==> src/rtl/tetris_pkg.sv <==
`default_nettype none
// ============================================================================
//  Module      : tetris_pkg
//  Description : Shared types for the piece-move scheduler and the board.
//                move_cmd_e  - 3-bit command code sent to the board
//                sched_state_e - scheduler FSM state
//                SRC_*       - bit index of each request source in the
//                              pending vector
//  Revision    : 1.0 - initial release
// ============================================================================
package tetris_pkg;

    typedef enum logic [2:0] {
        CMD_NONE   = 3'd0,
        CMD_LEFT   = 3'd1,
        CMD_RIGHT  = 3'd2,
        CMD_ROTATE = 3'd3,
        CMD_DOWN   = 3'd4,
        CMD_LOCK   = 3'd5,
        CMD_SPAWN  = 3'd6
    } move_cmd_e;

    typedef enum logic [1:0] {
        ST_IDLE  = 2'd0,
        ST_ISSUE = 2'd1,
        ST_WAIT  = 2'd2,
        ST_OVER  = 2'd3
    } sched_state_e;

    localparam int NUM_SRC    = 5;
    localparam int SRC_GRAV   = 0;
    localparam int SRC_DOWN   = 1;
    localparam int SRC_ROTATE = 2;
    localparam int SRC_LEFT   = 3;
    localparam int SRC_RIGHT  = 4;

    // Player-originated sources; dropped when a fresh piece spawns.
    localparam logic [NUM_SRC-1:0] USER_SRC_MASK = 5'b11110;

endpackage : tetris_pkg
`default_nettype wire

==> src/rtl/gravity_timer.sv <==
`default_nettype none
// ============================================================================
//  Module      : gravity_timer
//  Description : Free-running gravity divider. Counts 0..GRAVITY_DIV-1 while
//                run is high and pulses tick for the cycle it wraps.
//  Ports       : clk   - system clock
//                reset - asynchronous, active-low reset
//                run   - count enable
//                clear - restart the period from zero (wins over run)
//                tick  - one-cycle pulse on wrap
//  Revision    : 1.0 - initial release
// ============================================================================
module gravity_timer #(
    parameter int GRAVITY_DIV = 50_000_000
) (
    input  logic clk,
    input  logic reset,
    input  logic run,
    input  logic clear,
    output logic tick
);

    localparam int               CNT_W   = (GRAVITY_DIV > 1) ? $clog2(GRAVITY_DIV) : 1;
    localparam logic [CNT_W-1:0] CNT_MAX = CNT_W'(GRAVITY_DIV - 1);

    logic [CNT_W-1:0] count_q, count_d;

    always_comb begin
        count_d = count_q;
        tick    = 1'b0;
        if (clear) begin
            count_d = '0;
        end else if (run) begin
            if (count_q == CNT_MAX) begin
                count_d = '0;
                tick    = 1'b1;
            end else begin
                count_d = count_q + CNT_W'(1);
            end
        end
    end

    always_ff @(posedge clk or negedge reset) begin
        if (!reset) begin
            count_q <= '0;
        end else begin
            count_q <= count_d;
        end
    end

endmodule : gravity_timer
`default_nettype wire

==> src/rtl/tetris_move_scheduler.sv <==
`default_nettype none
// ============================================================================
//  Module      : tetris_move_scheduler
//  Description : Latches key pulses and gravity ticks, arbitrates them into a
//                single in-flight board command (valid/ready + response), and
//                issues LOCK/SPAWN automatically after a failed drop.
//  Ports       : clk, reset (async, active-low)
//                enable                     - game running
//                rotate/down/left/right     - single-cycle key pulses
//                cmd, cmd_valid, cmd_ready  - command offer to the board
//                resp_valid, resp_ok        - board completion response
//                busy                       - command offered or in flight
//                game_over                  - sticky until reset
//  Revision    : 1.0 - initial release
// ============================================================================
module tetris_move_scheduler
    import tetris_pkg::*;
#(
    parameter int GRAVITY_DIV = 50_000_000
) (
    input  logic      clk,
    input  logic      reset,
    input  logic      enable,
    input  logic      rotate,
    input  logic      down,
    input  logic      left,
    input  logic      right,
    output move_cmd_e cmd,
    output logic      cmd_valid,
    input  logic      cmd_ready,
    input  logic      resp_valid,
    input  logic      resp_ok,
    output logic      busy,
    output logic      game_over
);

    sched_state_e       state_q, state_d;
    move_cmd_e          cmd_q, cmd_d;
    logic               src_grav_q, src_grav_d;   // current DOWN came from gravity
    logic               spawn_req_q, spawn_req_d;
    logic [NUM_SRC-1:0] pend_q, pend_d;

    logic               accepting;
    logic               grav_tick;
    logic               grav_clear;
    logic               user_flush;
    logic [NUM_SRC-1:0] req_set;
    logic [NUM_SRC-1:0] grant_clr;

    assign accepting = enable && (state_q != ST_OVER);

    gravity_timer #(
        .GRAVITY_DIV (GRAVITY_DIV)
    ) u_gravity_timer (
        .clk   (clk),
        .reset (reset),
        .run   (accepting),
        .clear (grav_clear),
        .tick  (grav_tick)
    );

    always_comb begin
        req_set = '0;
        if (accepting) begin
            req_set[SRC_GRAV]   = grav_tick;
            req_set[SRC_DOWN]   = down;
            req_set[SRC_ROTATE] = rotate;
            req_set[SRC_LEFT]   = left;
            req_set[SRC_RIGHT]  = right;
        end
    end

    always_comb begin
        state_d     = state_q;
        cmd_d       = cmd_q;
        src_grav_d  = src_grav_q;
        spawn_req_d = spawn_req_q;
        grant_clr   = '0;
        grav_clear  = 1'b0;
        user_flush  = 1'b0;

        case (state_q)
            ST_IDLE: begin
                if (enable) begin
                    if (spawn_req_q) begin
                        cmd_d       = CMD_SPAWN;
                        src_grav_d  = 1'b0;
                        spawn_req_d = 1'b0;
                        state_d     = ST_ISSUE;
                    end else if (pend_q[SRC_GRAV]) begin
                        cmd_d               = CMD_DOWN;
                        src_grav_d          = 1'b1;
                        grant_clr[SRC_GRAV] = 1'b1;
                        state_d             = ST_ISSUE;
                    end else if (pend_q[SRC_DOWN]) begin
                        cmd_d               = CMD_DOWN;
                        src_grav_d          = 1'b0;
                        grant_clr[SRC_DOWN] = 1'b1;
                        state_d             = ST_ISSUE;
                    end else if (pend_q[SRC_ROTATE]) begin
                        cmd_d                 = CMD_ROTATE;
                        src_grav_d            = 1'b0;
                        grant_clr[SRC_ROTATE] = 1'b1;
                        state_d               = ST_ISSUE;
                    end else if (pend_q[SRC_LEFT]) begin
                        cmd_d               = CMD_LEFT;
                        src_grav_d          = 1'b0;
                        grant_clr[SRC_LEFT] = 1'b1;
                        state_d             = ST_ISSUE;
                    end else if (pend_q[SRC_RIGHT]) begin
                        cmd_d                = CMD_RIGHT;
                        src_grav_d           = 1'b0;
                        grant_clr[SRC_RIGHT] = 1'b1;
                        state_d              = ST_ISSUE;
                    end
                end
            end

            ST_ISSUE: begin
                if (cmd_ready) begin
                    state_d = ST_WAIT;
                end
            end

            ST_WAIT: begin
                if (resp_valid) begin
                    state_d = ST_IDLE;
                    case (cmd_q)
                        CMD_DOWN: begin
                            if (!resp_ok) begin
                                // Blocked drop: lock straight away, even if
                                // enable has fallen meanwhile.
                                cmd_d      = CMD_LOCK;
                                src_grav_d = 1'b0;
                                state_d    = ST_ISSUE;
                            end else if (!src_grav_q) begin
                                grav_clear = 1'b1;
                            end
                        end
                        CMD_LOCK: begin
                            spawn_req_d = 1'b1;
                        end
                        CMD_SPAWN: begin
                            if (resp_ok) begin
                                user_flush = 1'b1;
                                grav_clear = 1'b1;
                            end else begin
                                state_d = ST_OVER;
                            end
                        end
                        default: ;
                    endcase
                end
            end

            ST_OVER: ;

            default: state_d = ST_IDLE;
        endcase

        // A fresh pulse in the grant cycle re-arms the bit it just cleared.
        pend_d = (pend_q & ~grant_clr) | req_set;
        if (user_flush) begin
            pend_d = pend_d & ~USER_SRC_MASK;
        end
        if (state_q == ST_OVER) begin
            pend_d = '0;
        end
    end

    always_ff @(posedge clk or negedge reset) begin
        if (!reset) begin
            state_q     <= ST_IDLE;
            cmd_q       <= CMD_NONE;
            src_grav_q  <= 1'b0;
            spawn_req_q <= 1'b1;
            pend_q      <= '0;
        end else begin
            state_q     <= state_d;
            cmd_q       <= cmd_d;
            src_grav_q  <= src_grav_d;
            spawn_req_q <= spawn_req_d;
            pend_q      <= pend_d;
        end
    end

    assign cmd       = cmd_q;
    assign cmd_valid = (state_q == ST_ISSUE);
    assign busy      = (state_q == ST_ISSUE) || (state_q == ST_WAIT);
    assign game_over = (state_q == ST_OVER);

endmodule : tetris_move_scheduler
`default_nettype wire

==> config.mk <==
export PLATFORM = asap7
export DESIGN_NAME = tetris_move_scheduler
export DESIGN_NICKNAME = d
export VERILOG_FILES = /design/src/rtl/tetris_pkg.sv /design/src/rtl/gravity_timer.sv /design/src/rtl/tetris_move_scheduler.sv
export SDC_FILE = /design/constraint.sdc
export NUM_CORES = 1
export LEC_CHECK = 0
export BUFFER_PORTS_ARGS = -buffer_cell BUFx2_ASAP7_75t_R
export CORE_MARGIN = 2
export CORE_UTILIZATION = 35
export CORNER = BC
export CTS_BUF_LIST = BUFx8_ASAP7_75t_R
export DETAILED_ROUTE_END_ITERATION = 10
export PLACE_DENSITY = 0.53
export SETUP_SLACK_MARGIN = 2.0
export SYNTH_ARGS = -nofsm -noshare
export SYNTH_HDL_FRONTEND = slang
export SYNTH_HIERARCHICAL = 1
export SYNTH_MINIMUM_KEEP_SIZE = 0
export SYNTH_SLANG_ARGS = --single-unit
==> constraint.sdc <==
# times in ps, capacitances in fF
create_clock -name clk -period 816 [get_ports clk]
set_input_delay 163.2 -clock clk [delete_from_list [all_inputs] [get_ports clk]]
set_output_delay 163.2 -clock clk [all_outputs]
set_load 1 [all_outputs]
==> asap7_excerpts/config.mk <==
# From asap7/config.mk (excerpt)
# The design's config.mk overrides what is set with ?=.
export DONT_USE_CELLS          = *x1p*_ASAP7* *xp*_ASAP7*
export DONT_USE_CELLS          += SDF* ICG*
export PLACE_DENSITY ?= 0.60
export MIN_ROUTING_LAYER       ?= M2
export MIN_CLK_ROUTING_LAYER   ?= M4
export MAX_ROUTING_LAYER       ?= M7
==> asap7_excerpts/tech.lef <==
# From asap7/lef/asap7_tech_1x_201209.lef (excerpt)
LAYER M1
  TYPE ROUTING ;
  DIRECTION VERTICAL ;
  PITCH 0.036 ;
  WIDTH 0.018 ;
END M1
LAYER M2
  TYPE ROUTING ;
  DIRECTION HORIZONTAL ;
  WIDTH 0.018 ;
  PITCH 0.045 0.036 ;
END M2
LAYER M3
  TYPE ROUTING ;
  DIRECTION VERTICAL ;
  PITCH 0.036 ;
  WIDTH 0.018 ;
END M3
LAYER M4
  TYPE ROUTING ;
  DIRECTION HORIZONTAL ;
  PITCH 0.048 ;
  WIDTH 0.024 ;
END M4
LAYER M5
  TYPE ROUTING ;
  DIRECTION VERTICAL ;
  PITCH 0.048 ;
  WIDTH 0.024 ;
END M5
LAYER M6
  TYPE ROUTING ;
  DIRECTION HORIZONTAL ;
  PITCH 0.064 ;
  WIDTH 0.032 ;
END M6
LAYER M7
  TYPE ROUTING ;
  DIRECTION VERTICAL ;
  PITCH 0.064 ;
  WIDTH 0.032 ;
  TYPE ROUTING ;
  DIRECTION VERTICAL ;
END M7
# From asap7/lef/asap7sc7p5t_28_R_1x_220121a.lef (excerpt)
SITE asap7sc7p5t
  CLASS CORE ;
  SIZE 0.054 BY 0.270 ;
END asap7sc7p5t
==> asap7_excerpts/setRC.tcl <==
# From asap7/setRC.tcl (excerpt)
# kohm/um and fF/um, for estimates until the routed wires are extracted.
set_layer_rc -layer M2 -resistance 4.62311E-02 -capacitance 1.84542E-01
set_layer_rc -layer M3 -resistance 3.63251E-02 -capacitance 1.53955E-01
set_layer_rc -layer M4 -resistance 2.03083E-02 -capacitance 1.89434E-01
set_layer_rc -layer M5 -resistance 1.93005E-02 -capacitance 1.71593E-01
set_layer_rc -layer M6 -resistance 1.18619E-02 -capacitance 1.76146E-01
set_layer_rc -layer M7 -resistance 1.25311E-02 -capacitance 1.47030E-01
set_wire_rc -signal -resistance 3.23151E-02 -capacitance 1.73323E-01
set_wire_rc -clock -resistance 5.13971E-02 -capacitance 1.44549E-01
==> asap7_excerpts/cells.lib <==
/* Parts of the Liberty data used for synthesis and timing (excerpt, values as in the source). It
   holds, for a selection of cell families, the type with the most total area after synthesis of run
   1. Some cells of the worst setup path after layout of run 1 are included. Delay tables are given
   for some arcs of that path. Further tables are examples, with their first few index points only.
   All files have the units and conditions of the first. Everything else is left out. */
/* asap7/lib/NLDM/asap7sc7p5t_INVBUF_RVT_FF_nldm_220122.lib.gz */
library (asap7sc7p5t_INVBUF_RVT_FF_nldm_211120) {
  delay_model : table_lookup;
  capacitive_load_unit (1,ff);
  leakage_power_unit : "1pW";
  time_unit : "1ps";
  voltage_unit : "1V";
  input_threshold_pct_fall : 50;
  input_threshold_pct_rise : 50;
  nom_temperature : 0;
  nom_voltage : 0.77;
  output_threshold_pct_fall : 50;
  output_threshold_pct_rise : 50;
  slew_lower_threshold_pct_fall : 10;
  slew_lower_threshold_pct_rise : 10;
  slew_upper_threshold_pct_fall : 90;
  slew_upper_threshold_pct_rise : 90;
  operating_conditions (PVT_0P77V_0C) {
    process : 1;
    temperature : 0;
    voltage : 0.77;
  }
  lu_table_template (delay_template_7x7_x1) {
    variable_1 : input_net_transition;
    variable_2 : total_output_net_capacitance;
  }
  cell (INVx1_ASAP7_75t_R) {
    area : 0.04374;
    pin (Y) {
      direction : output;
      function : "!A";
      max_capacitance : 46.08;
      timing () {
        related_pin : "A";
        timing_sense : negative_unate;
        timing_type : combinational;
        cell_fall (delay_template_7x7_x1) {
          index_1 ("5, 10, 20, 40, 80, 160, 320");
          index_2 ("0.72, 1.44, 2.88, 5.76, 11.52, 23.04, 46.08");
          values ( \
            "4.69356, 6.37879, 9.72935, 16.3992, 29.7051, 56.2699, 109.458", \
            "5.91043, 7.93671, 11.3697, 17.9746, 31.2557, 57.8164, 110.967", \
            "7.4414, 10.1602, 14.3589, 21.2492, 34.4354, 61.0358, 114.182", \
            "9.35102, 13.0167, 18.6943, 27.2499, 40.9069, 67.4718, 120.526", \
            "11.6061, 16.525, 24.021, 35.6269, 53.035, 80.1167, 133.667", \
            "14.0438, 20.6049, 30.6629, 45.8437, 69.4384, 104.651, 159.314", \
            "15.9662, 24.7547, 38.2493, 58.9832, 90.5531, 137.12, 207.424" \
          );
        }
      }
    }
    pin (A) {
      direction : input;
      capacitance : 0.683716;
    }
  }
}
/* asap7/lib/NLDM/asap7sc7p5t_SIMPLE_RVT_FF_nldm_211120.lib.gz */
library (asap7sc7p5t_SIMPLE_RVT_FF_nldm_250407) {
  lu_table_template (delay_template_7x7) {
    variable_1 : input_net_transition;
    variable_2 : total_output_net_capacitance;
  }
  cell (AND2x2_ASAP7_75t_R) {
    area : 0.08748;
    pin (Y) {
      direction : output;
      function : "(A * B)";
      max_capacitance : 92.16;
      timing () {
        related_pin : "B";
        timing_sense : positive_unate;
        timing_type : combinational;
        cell_rise (delay_template_7x7) {
          index_1 ("5, 10, 20, 40, 80, 160, 320");
          index_2 ("1.44, 2.88, 5.76, 11.52, 23.04, 46.08, 92.16");
          values ( \
            "14.5526, 17.064, 21.3821, 29.3052, 44.6323, 75.0805, 135.871", \
            "16.0074, 18.5079, 22.8394, 30.7643, 46.0984, 76.553, 137.348", \
            "18.674, 21.1732, 25.5252, 33.439, 48.7714, 79.2408, 140.036", \
            "22.2, 24.7497, 29.1523, 37.1895, 52.5519, 83.0027, 143.811", \
            "26.787, 29.3834, 33.8191, 41.8233, 57.2419, 87.7866, 148.593", \
            "32.2677, 35.0826, 39.6322, 47.6557, 62.9111, 93.4601, 154.605", \
            "38.3376, 41.5458, 46.4652, 54.6509, 69.957, 100.328, 161.188" \
          );
        }
      }
    }
    pin (A) {
      direction : input;
      capacitance : 0.565527;
    }
    pin (B) {
      direction : input;
      capacitance : 0.577011;
    }
  }
  cell (NAND2x1_ASAP7_75t_R) {
    area : 0.08748;
    cell_leakage_power : 73.0228;
    leakage_power () {
      value : 73.0228;
    }
    pin (Y) {
      direction : output;
      function : "(!A) + (!B)";
      max_capacitance : 46.08;
    }
    pin (A) {
      direction : input;
      capacitance : 1.07898;
    }
    pin (B) {
      direction : input;
      capacitance : 1.08055;
    }
  }
  cell (OR2x2_ASAP7_75t_R) {
    area : 0.08748;
    pin (Y) {
      direction : output;
      function : "(A) + (B)";
      max_capacitance : 92.16;
      timing () {
        related_pin : "B";
        timing_sense : positive_unate;
        timing_type : combinational;
        cell_fall (delay_template_7x7) {
          index_1 ("5, 10, 20, 40, 80, 160, 320");
          index_2 ("1.44, 2.88, 5.76, 11.52, 23.04, 46.08, 92.16");
          values ( \
            "16.225, 18.6723, 22.7741, 29.9902, 43.6245, 70.4818, 124.008", \
            "17.7157, 20.1673, 24.2669, 31.485, 45.1278, 71.9987, 125.53", \
            "20.7449, 23.1828, 27.2918, 34.5244, 48.1613, 75.0262, 128.562", \
            "25.3558, 27.8826, 32.067, 39.4018, 53.0628, 79.912, 133.431", \
            "31.7211, 34.3749, 38.662, 46.0449, 59.873, 86.7579, 140.292", \
            "40.5492, 43.4688, 47.965, 55.4839, 69.2089, 96.2105, 149.902", \
            "53.1257, 56.3535, 61.3534, 69.1992, 83.0302, 109.82, 163.451" \
          );
        }
      }
    }
    pin (A) {
      direction : input;
      capacitance : 0.574119;
    }
    pin (B) {
      direction : input;
      capacitance : 0.572042;
    }
  }
  cell (OR4x1_ASAP7_75t_R) {
    area : 0.10206;
    cell_leakage_power : 68.2901;
    leakage_power () {
      value : 68.2901;
    }
    pin (Y) {
      direction : output;
      function : "(A) + (B) + (C) + (D)";
      max_capacitance : 46.08;
    }
    pin (A) {
      direction : input;
      capacitance : 0.65693;
    }
    pin (B) {
      direction : input;
      capacitance : 0.613645;
    }
    pin (C) {
      direction : input;
      capacitance : 0.612334;
    }
    pin (D) {
      direction : input;
      capacitance : 0.630443;
    }
  }
}
/* asap7/lib/NLDM/asap7sc7p5t_SEQ_RVT_FF_nldm_220123.lib */
library (asap7sc7p5t_SEQ_RVT_FF_nldm_220123) {
  power_lut_template (passive_power_template_7x1) {
    variable_1 : input_transition_time;
  }
  cell (DFFASRHQNx1_ASAP7_75t_R) {
    area : 0.37908;
    leakage_power () {
      value : 190.671;
    }
    pin (QN) {
      direction : output;
      function : "IQN";
      max_capacitance : 46.08;
    }
    pin (CLK) {
      direction : input;
      capacitance : 0.503152;
      internal_power () {
        when : "(!D * !RESETN * !SETN * !QN)";
        rise_power (passive_power_template_7x1) {
          index_1 ("5, 10, 20");
          values ( \
            "0.3345, 0.32966, 0.324972" \
          );
        }
      }
    }
    pin (D) {
      direction : input;
      capacitance : 0.623429;
    }
    pin (RESETN) {
      direction : input;
      capacitance : 0.802909;
    }
    pin (SETN) {
      direction : input;
      capacitance : 1.16446;
    }
    ff (IQN,IQNN) {
      clear : "!SETN";
      clocked_on : "CLK";
      next_state : "!D";
      preset : "!RESETN";
    }
  }
}
Use of the excerpt's cells after synthesis of run 1:

Cells by type
* DFFASRHQNx1: number 38, area of all instances 14.405 um^2
* OR4x1: number 15, area of all instances 1.531 um^2
* NAND2x1: number 16, area of all instances 1.400 um^2
* AND2x2: number 13, area of all instances 1.137 um^2
* OR2x2: number 11, area of all instances 0.962 um^2
* INVx1: number 11, area of all instances 0.481 um^2
* other types (33): number 124, area of all instances 13.501 um^2
* total: number 228, area of all instances 33.417 um^2

Slew, load and delay along the final worst setup path of run 1:

With extracted wires. A load is pins plus wire; the timer also models wire resistance, so a delay can differ from the table's value at that load.

* kind: input-to-reg
* arrival at the input port: 163.2 ps

Arcs
* BUFx2: pins A -> Y, edges rise -> rise, input wire delay 0.1 ps, input slew 0.2 ps, fanout 4, load capacitance 3.94 fF, arc delay 15.0 ps, output arrival 178.2 ps
* OA21x2: pins B -> Y, edges rise -> rise, input wire delay 0.5 ps, input slew 15.3 ps, fanout 10, load capacitance 11.07 fF, arc delay 30.7 ps, output arrival 209.4 ps
* INVx1: pins A -> Y, edges rise -> fall, input wire delay 3.3 ps, input slew 41.6 ps, fanout 14, load capacitance 12.34 fF, arc delay 41.8 ps, output arrival 254.6 ps
* OR3x1: pins B -> Y, edges fall -> fall, input wire delay 3.4 ps, input slew 70.7 ps, fanout 4, load capacitance 3.69 fF, arc delay 39.4 ps, output arrival 297.4 ps
* OR3x1: pins C -> Y, edges fall -> fall, input wire delay 0.3 ps, input slew 24.9 ps, fanout 3, load capacitance 2.45 fF, arc delay 28.5 ps, output arrival 326.2 ps
* OR2x2: pins B -> Y, edges fall -> fall, input wire delay 0.1 ps, input slew 18.2 ps, fanout 1, load capacitance 1.11 fF, arc delay 19.6 ps, output arrival 345.9 ps
* XOR2x2: pins B -> Y, edges fall -> rise, input wire delay 0.1 ps, input slew 7.2 ps, fanout 1, load capacitance 0.62 fF, arc delay 23.0 ps, output arrival 369.0 ps
* AND2x2: pins B -> Y, edges rise -> rise, input wire delay 0.0 ps, input slew 6.8 ps, fanout 1, load capacitance 0.66 fF, arc delay 13.7 ps, output arrival 382.7 ps

* data arrival time: 382.8 ps
* data required time: 838.1 ps
* slack: 455.3 ps

==> results of run 1 <==
cell usage after synthesis, drive strengths merged:
cell type and count:
OA21 13, BUF 7, AO221 3, AOI21 5, NAND2 16, OR4 15, NAND3 1, OR5 8
AND2 14, AOI211 1, NOR3 2, AND3 16, OR3 18, NOR2 9, AND5 2, AO21 8
XOR2 8, XNOR2 1, OR2 11, DFFASRHQN 38, TIEHI 2, OA211 5, INV 17, AND4 1
OAI21 7
registers in the layout, indices dropped and copies added (netlist names):
register and flops:
state_q 2, cmd 3, src_grav_q 1, pend_q 5
u_gravity_timer/count_q 26, spawn_req_q 1
logic make-up after synthesis:
kind of cell	count (synthesis)
and+or+nand+nor	113
xor gates and xnor gates	9
AOI/OAI and AO/OA	42
other	2
buffers and inverters	24
DFF	38
metal layers:
layer  wire [um]  GRT usage [%]  up-vias  share of wire (%)
M7             0              0        -                  0
M4            40          1.230       14                6.2
M2           303          11.10     1368                 47
M6             0              0        0                  0
M5            13         0.9440        0                2.0
M1             -              -      874                  -
M3           291          7.302      108                 45
through the flow:
stage               hold WS (ps)  power, mW  std cells  utilization (%)  worst slack [ps]
finish                     38.31     0.3944        350            42.41             455.3
global route               40.43     0.4090        350            42.41             450.2
CTS                        38.59     0.3960        350            42.41             458.7
detailed placement         38.32     0.3275        342            40.88             420.2
global placement           38.09     0.3278        342            40.88             422.2
floorplan                  36.65     0.3100        264                -             444.4
worst max-delay path by stage:
stage,startpoint,to,slack (ps),depth (start not counted)
after floorplan,resp_valid,u_gravity_timer/count_q[23],444,8
after global placement,enable,u_gravity_timer/count_q[10],422,8
after detailed placement,enable,u_gravity_timer/count_q[10],420,8
after CTS,enable,u_gravity_timer/count_q[10],459,8
after global routing,enable,u_gravity_timer/count_q[10],450,8
final,enable,u_gravity_timer/count_q[10],455,8
area by class of cell:
| type | count | area (um^2) |
|---|---|---|
| multi-input combinational | 164 | 17.19 |
| sequential | 38 | 14.41 |
| inverter | 17 | 0.9477 |
| clock buffer | 8 | 1.400 |
| fill | 503 | 52.60 |
| timing repair buffer | 15 | 1.094 |
| tap | 70 | 2.041 |
| tie | 38 | 1.662 |
critical path, cell delays in order:
cell and delay (ps):
BUFx2 15, OA21x2 31, INVx1 42, OR3x1 39, OR3x1 28, OR2x2 20, XOR2x2 23, AND2x2 14
power breakdown:
group | internal (mW) | switching, mW | leakage (nW)
registers | 0.117 | 0.0524 | 4.36
logic | 0.0893 | 0.0671 | 14.0
clock network | 0.0441 | 0.0243 | 1.22
cell usage in the layout, fill, tap and decap left out, types with 5 or more instances in the layout:
cell / n
AND2x2: 13
AND3x1: 13
AO21x1: 7
AOI21x1: 5
BUFx2: 15
BUFx8: 8
DFFASRHQNx1: 38
INVx1: 11
NAND2x1: 16
NOR2x1: 7
OA211x2: 5
OA21x2: 13
OAI21x1: 7
OR2x2: 11
OR3x1: 15
OR4x1: 15
OR5x1: 8
TIEHIx1: 38
XOR2x2: 8
==> flow_summary_export.csv, run 1 <==
group,metric,value,unit
logic_synthesis,synth_top_cell_by_area,"DFFASRHQNx1",
worst_setup_path,required,838,ps
route,first_iter_violations,65,
pwr,power_density,10180,nW/um^2
sta,setup_tns,0,ps
sta,setup_viol,0,
worst_setup_path,reg2reg_slack,484,ps
logic_synthesis,netlist_area,33.42,um^2
route,vias_per_cell,6.754,
place,dpl.hpwl,481.6,um
place,dpl_cell_area,37.34,um^2
die,start_util,36.58,%
pwr,p_leak,19.54,nW
die,rows,35,
cts,ctsHtreeMaxLevel,2,
status,outcome,"finished, final reports clean",
worst_setup_path,crit_path_max_fanout,14,
cts,clock_path_buffers,2,
route,routed_wl,649,um
die,die-height,13.77,um
route,drc,0,
sta,worst_slew_pin_slew,131.5,ps
flow_run,cap_violations,0,
sta,period_needed,360.7,ps
grt,gr-total-overflow,0,
logic_synthesis,postSynthCellCount,228,
logic_synthesis,synthSimpleGateAreaFrac,33.20,%
cts,clk_latency,36,ps
die,io_pins,16,
sta,slew-limit-headroom,58.91,%
cts,cts_sinks,38,
sta,slew_viol_final,0,
cts,cts_tree,"built",
route,ant_nets,0,
cells_and_area,layout-drive-gt1-share,32.50,%
grt,grt_use_total,4.204,%
worst_setup_path,r2r-end,"u_gravity_timer/count_q[23]",
sta,fmax,2773,MHz
cts,postCtsSetupRepairBufs,0,
min_path,hold_path_class,"reg -> reg",
worst_setup_path,r2r-start,"state_q[1]",
grt,grt_pass1_wl,1061,um
logic_synthesis,synthAdderAreaFrac,0,%
route,via_count,2364,
die,dieArea,189.6,um^2
logic_synthesis,synth_top_area_share,43.11,%
pwr,peakVddDrop,2.319,mV
sta,fin_skew,2.010,ps
route,wl_per_cell,1.854,um
logic_synthesis,avgSynthCellArea,0.1466,um^2
sta,finalCritPeriodShare,44.20,%
grt,grt_max_degree,39,
logic_synthesis,synth_compound_area_share,13.92,%
cells_and_area,syn2layout_area_growth,15.93,%
cells_and_area,diodes,0,
worst_setup_path,cp.arrival,383,ps
logic_synthesis,seq_area_frac_synth,43.11,%
place,gp_congestion,0.5584,
logic_synthesis,synthXorXnorAreaFrac,4.319,%
grt,first_global_vias,2070,
die,core_area,91.34,um^2
cts,clk_pin_slew_worst_paths,12,ps
logic_synthesis,ys_seq_elements,38,
place,port_buffers,15,
sta,rsz0062_at_grt,"no",
cells_and_area,final_area,38.74,um^2
cells_and_area,final_nets,289,
worst_setup_path,reg2reg_depth,10,
cts,cts_resized,0,
logic_synthesis,synthTopCellsByArea,"DFFASRHQNx1, OR4x1, NAND2x1, OA21x2, OR3x1",
logic_synthesis,yosys_warnings,33,
die,die_x,13.77,um
logic_synthesis,synth_comb_area_leader,"simple AND/OR/NAND/NOR gates",
min_path,min_from,"src_grav_q",
logic_synthesis,synth.distinct_cells,39,
cts,cts_buffers,5,
sta,hold_viol,0,
min_path,hold_depth,1,
worst_setup_path,critPathKind,"in -> reg",
route,first_pass_iters,3,
min_path,hold_end,"src_grav_q",
cts,hold_buffers,0,
worst_setup_path,end_kind,"flip-flop",
worst_setup_path,startpoint_type,"input port",
cts,cts_root_buf,"BUFx8",
Power figures use the tool's default switching activity.
==> run 2: changes to the inputs <==
==> constraint.sdc (replaced) <==
# times in ps, capacitances in fF
create_clock -name clk -period 351 [get_ports clk]
set_input_delay 70.2 -clock clk [delete_from_list [all_inputs] [get_ports clk]]
set_output_delay 70.2 -clock clk [all_outputs]
set_load 1 [all_outputs]
==> flow_summary_export.csv, run 2 (synthesized netlist as in run 1, its figures left out) <==
group,metric,value,unit
status,outcome,"finished, final reports clean",
worst_setup_path,end_kind,"flip-flop",
worst_setup_path,critical_path.cell_chain,"INVx5 -> AND2x2 -> AND5x1 -> OA21x2 -> NOR2x1 -> OR5x1 -> OR2x2 -> OR4x1 -> XOR2x2 -> AND2x2",
sta,finalCritPeriodShare,85.98,%
sta,rsz0062_at_grt,"no",
place,port_buffers,15,
sta,holdWs,39.95,ps
die,core_area,91.34,um^2
cells_and_area,layout_common_cells,"DFFASRHQNx1, TIEHIx1, NAND2x1",
sta,fin_skew,1.634,ps
sta,slew_viol_final,0,
worst_setup_path,crit_slowest_cell,"DFFASRHQNx1",
pwr,power_switching,0.3363,mW
cells_and_area,fin_util,42.52,%
route,first_pass_iters,2,
worst_setup_path,cp.arrival,325,ps
cts,cts_tree,"built",
cts,cts_resized,0,
route,wl_per_cell,1.850,um
cells_and_area,regMostFlops,"u_gravity_timer/count_q",
grt,first_global_vias,2069,
cts,clock_path_buffers,2,
sta,hold_viol,0,
pwr,clockPowerShare,15.1,%
grt,use_m2,10.50,%
grt,gr-usage-m3,7.660,%
sta,fmax,3314,MHz
route,via_count,2333,
die,io_pins,16,
sta,slew-limit-headroom,58.80,%
place,gp_congestion,0.5564,
cells_and_area,diodes,0,
cts,cts_sinks,38,
pwr,power_density,23180,nW/um^2
cts,clk_latency,36,ps
grt,grt_use_total,4.162,%
worst_setup_path,critPathKind,"reg -> reg",
pwr,peakVddDrop,3.800,mV
route,vias_per_cell,6.590,
grt,grtUsagem4,1.128,%
die,start_util,36.58,%
grt,grt_pass1_wl,1045,um
cts,ctsHtreeMaxLevel,2,
place,dpl.hpwl,492.1,um
cts,cts_root_buf,"BUFx8",
route,first_iter_violations,75,
grt,grt_max_degree,39,
sta,period_needed,301.8,ps
sta,worst_slew_pin_slew,131.8,ps
route,routed_wl,655,um
route,drc,0,
pwr,p_int,0.5642,mW
cells_and_area,layout-drive-gt1-share,33.10,%
pwr,comb_power_share,42.7,%
die,die-height,13.77,um
worst_setup_path,required,374,ps
cts,clk_pin_slew_worst_paths,12,ps
worst_setup_path,startpoint_type,"flip-flop",
sta,setup_viol,0,
cells_and_area,final_nets,293,
worst_setup_path,cpPeakStageDelay,53,ps
grt,gr-max-usage-layer,"M2",
grt,gr-total-overflow,0,
cts,postCtsSetupRepairBufs,0,
route,ant_nets,0,
cells_and_area,largest_register_ffs,26,
sta,setup_tns,0,ps
cts,cts_buffers,5,
flow_run,cap_violations,0,
worst_setup_path,crit_path_max_fanout,5,
die,die_x,13.77,um
min_path,hold_path_class,"reg -> reg",
pwr,p_seq_share,42.2,%
cts,hold_buffers,0,
pwr,p_sw_share,37.34,%
cells_and_area,syn2layout_area_growth,16.23,%
die,rows,35,
cells_and_area,fill_cells,477,
worst_setup_path,cpMostUsedCell,"AND2x2",
die,dieArea,189.6,um^2
pwr,p_leak,19.65,nW
run 2: cell type report:
class | count | area, um^2 | share of cell area (%)
clock buffer | 6 | 1.050 | 2.703
clock inverter | 2 | 0.1021 | 0.2628
inverter | 17 | 0.9477 | 2.440
multi-input combinational | 164 | 17.19 | 44.26
sequential | 38 | 14.41 | 37.09
tap | 70 | 2.041 | 5.255
tie | 38 | 1.662 | 4.279
timing repair buffer | 19 | 1.443 | 3.716
run 2: path summary, 6_finish.rpt:
check / from / to / slack (ps) / depth (start not counted)
worst max-delay path: state_q[1] / u_gravity_timer/count_q[23] / 49 / 10
worst min-delay path: src_grav_q / src_grav_q / 40 / 1
worst max register to register: state_q[1] / u_gravity_timer/count_q[23] / 49 / 10
worst min register to register: src_grav_q / src_grav_q / 40 / 1
max in group asynchronous: reset / spawn_req_q / 240 / 1
min in group asynchronous: reset / cmd[0] / 52 / 1
run 2: power by group through the flow:
| stage | Combinational, mW | Clock, mW | Sequential [mW] |
|---|---|---|---|
| global placement | 0.385 | 0 | 0.386 |
| floorplan | 0.363 | 0 | 0.358 |
| detailed placement | 0.385 | 0 | 0.384 |
| finish | 0.384 | 0.136 | 0.380 |
| CTS | 0.386 | 0.138 | 0.381 |
| global route | 0.404 | 0.142 | 0.388 |
run 2: worst max-delay path: cells and delay by family, from the launching register on:
family	cells	cell delay (ps)
AOI/OAI and AO/OA	1	23
xor gates and xnor gates	1	26
and+or+nand+nor	7	175
DFF	1	53
buffers and inverters	1	10
run 2: per-layer routing:
metal	share of wire [%]	routed length (um)	up-vias
M1	-	-	882
M2	47	309	1343
M3	46	299	91
M4	5.0	33	17
M5	2.0	13	0
M6	0	0	0
M7	0	0	-
run 2: metrics by stage:
stage,power (mW),cell area [um^2],std cells,setup slack [ps]
2_1_floorplan,0.7206,34.99,264,58.64
3_3_place_gp,0.7704,37.69,346,53.18
3_5_place_dp,0.7691,37.69,346,50.97
4_1_cts,0.9049,38.84,354,50.49
5_1_grt,0.9343,38.84,354,42.28
6_report,0.9005,38.84,354,49.22
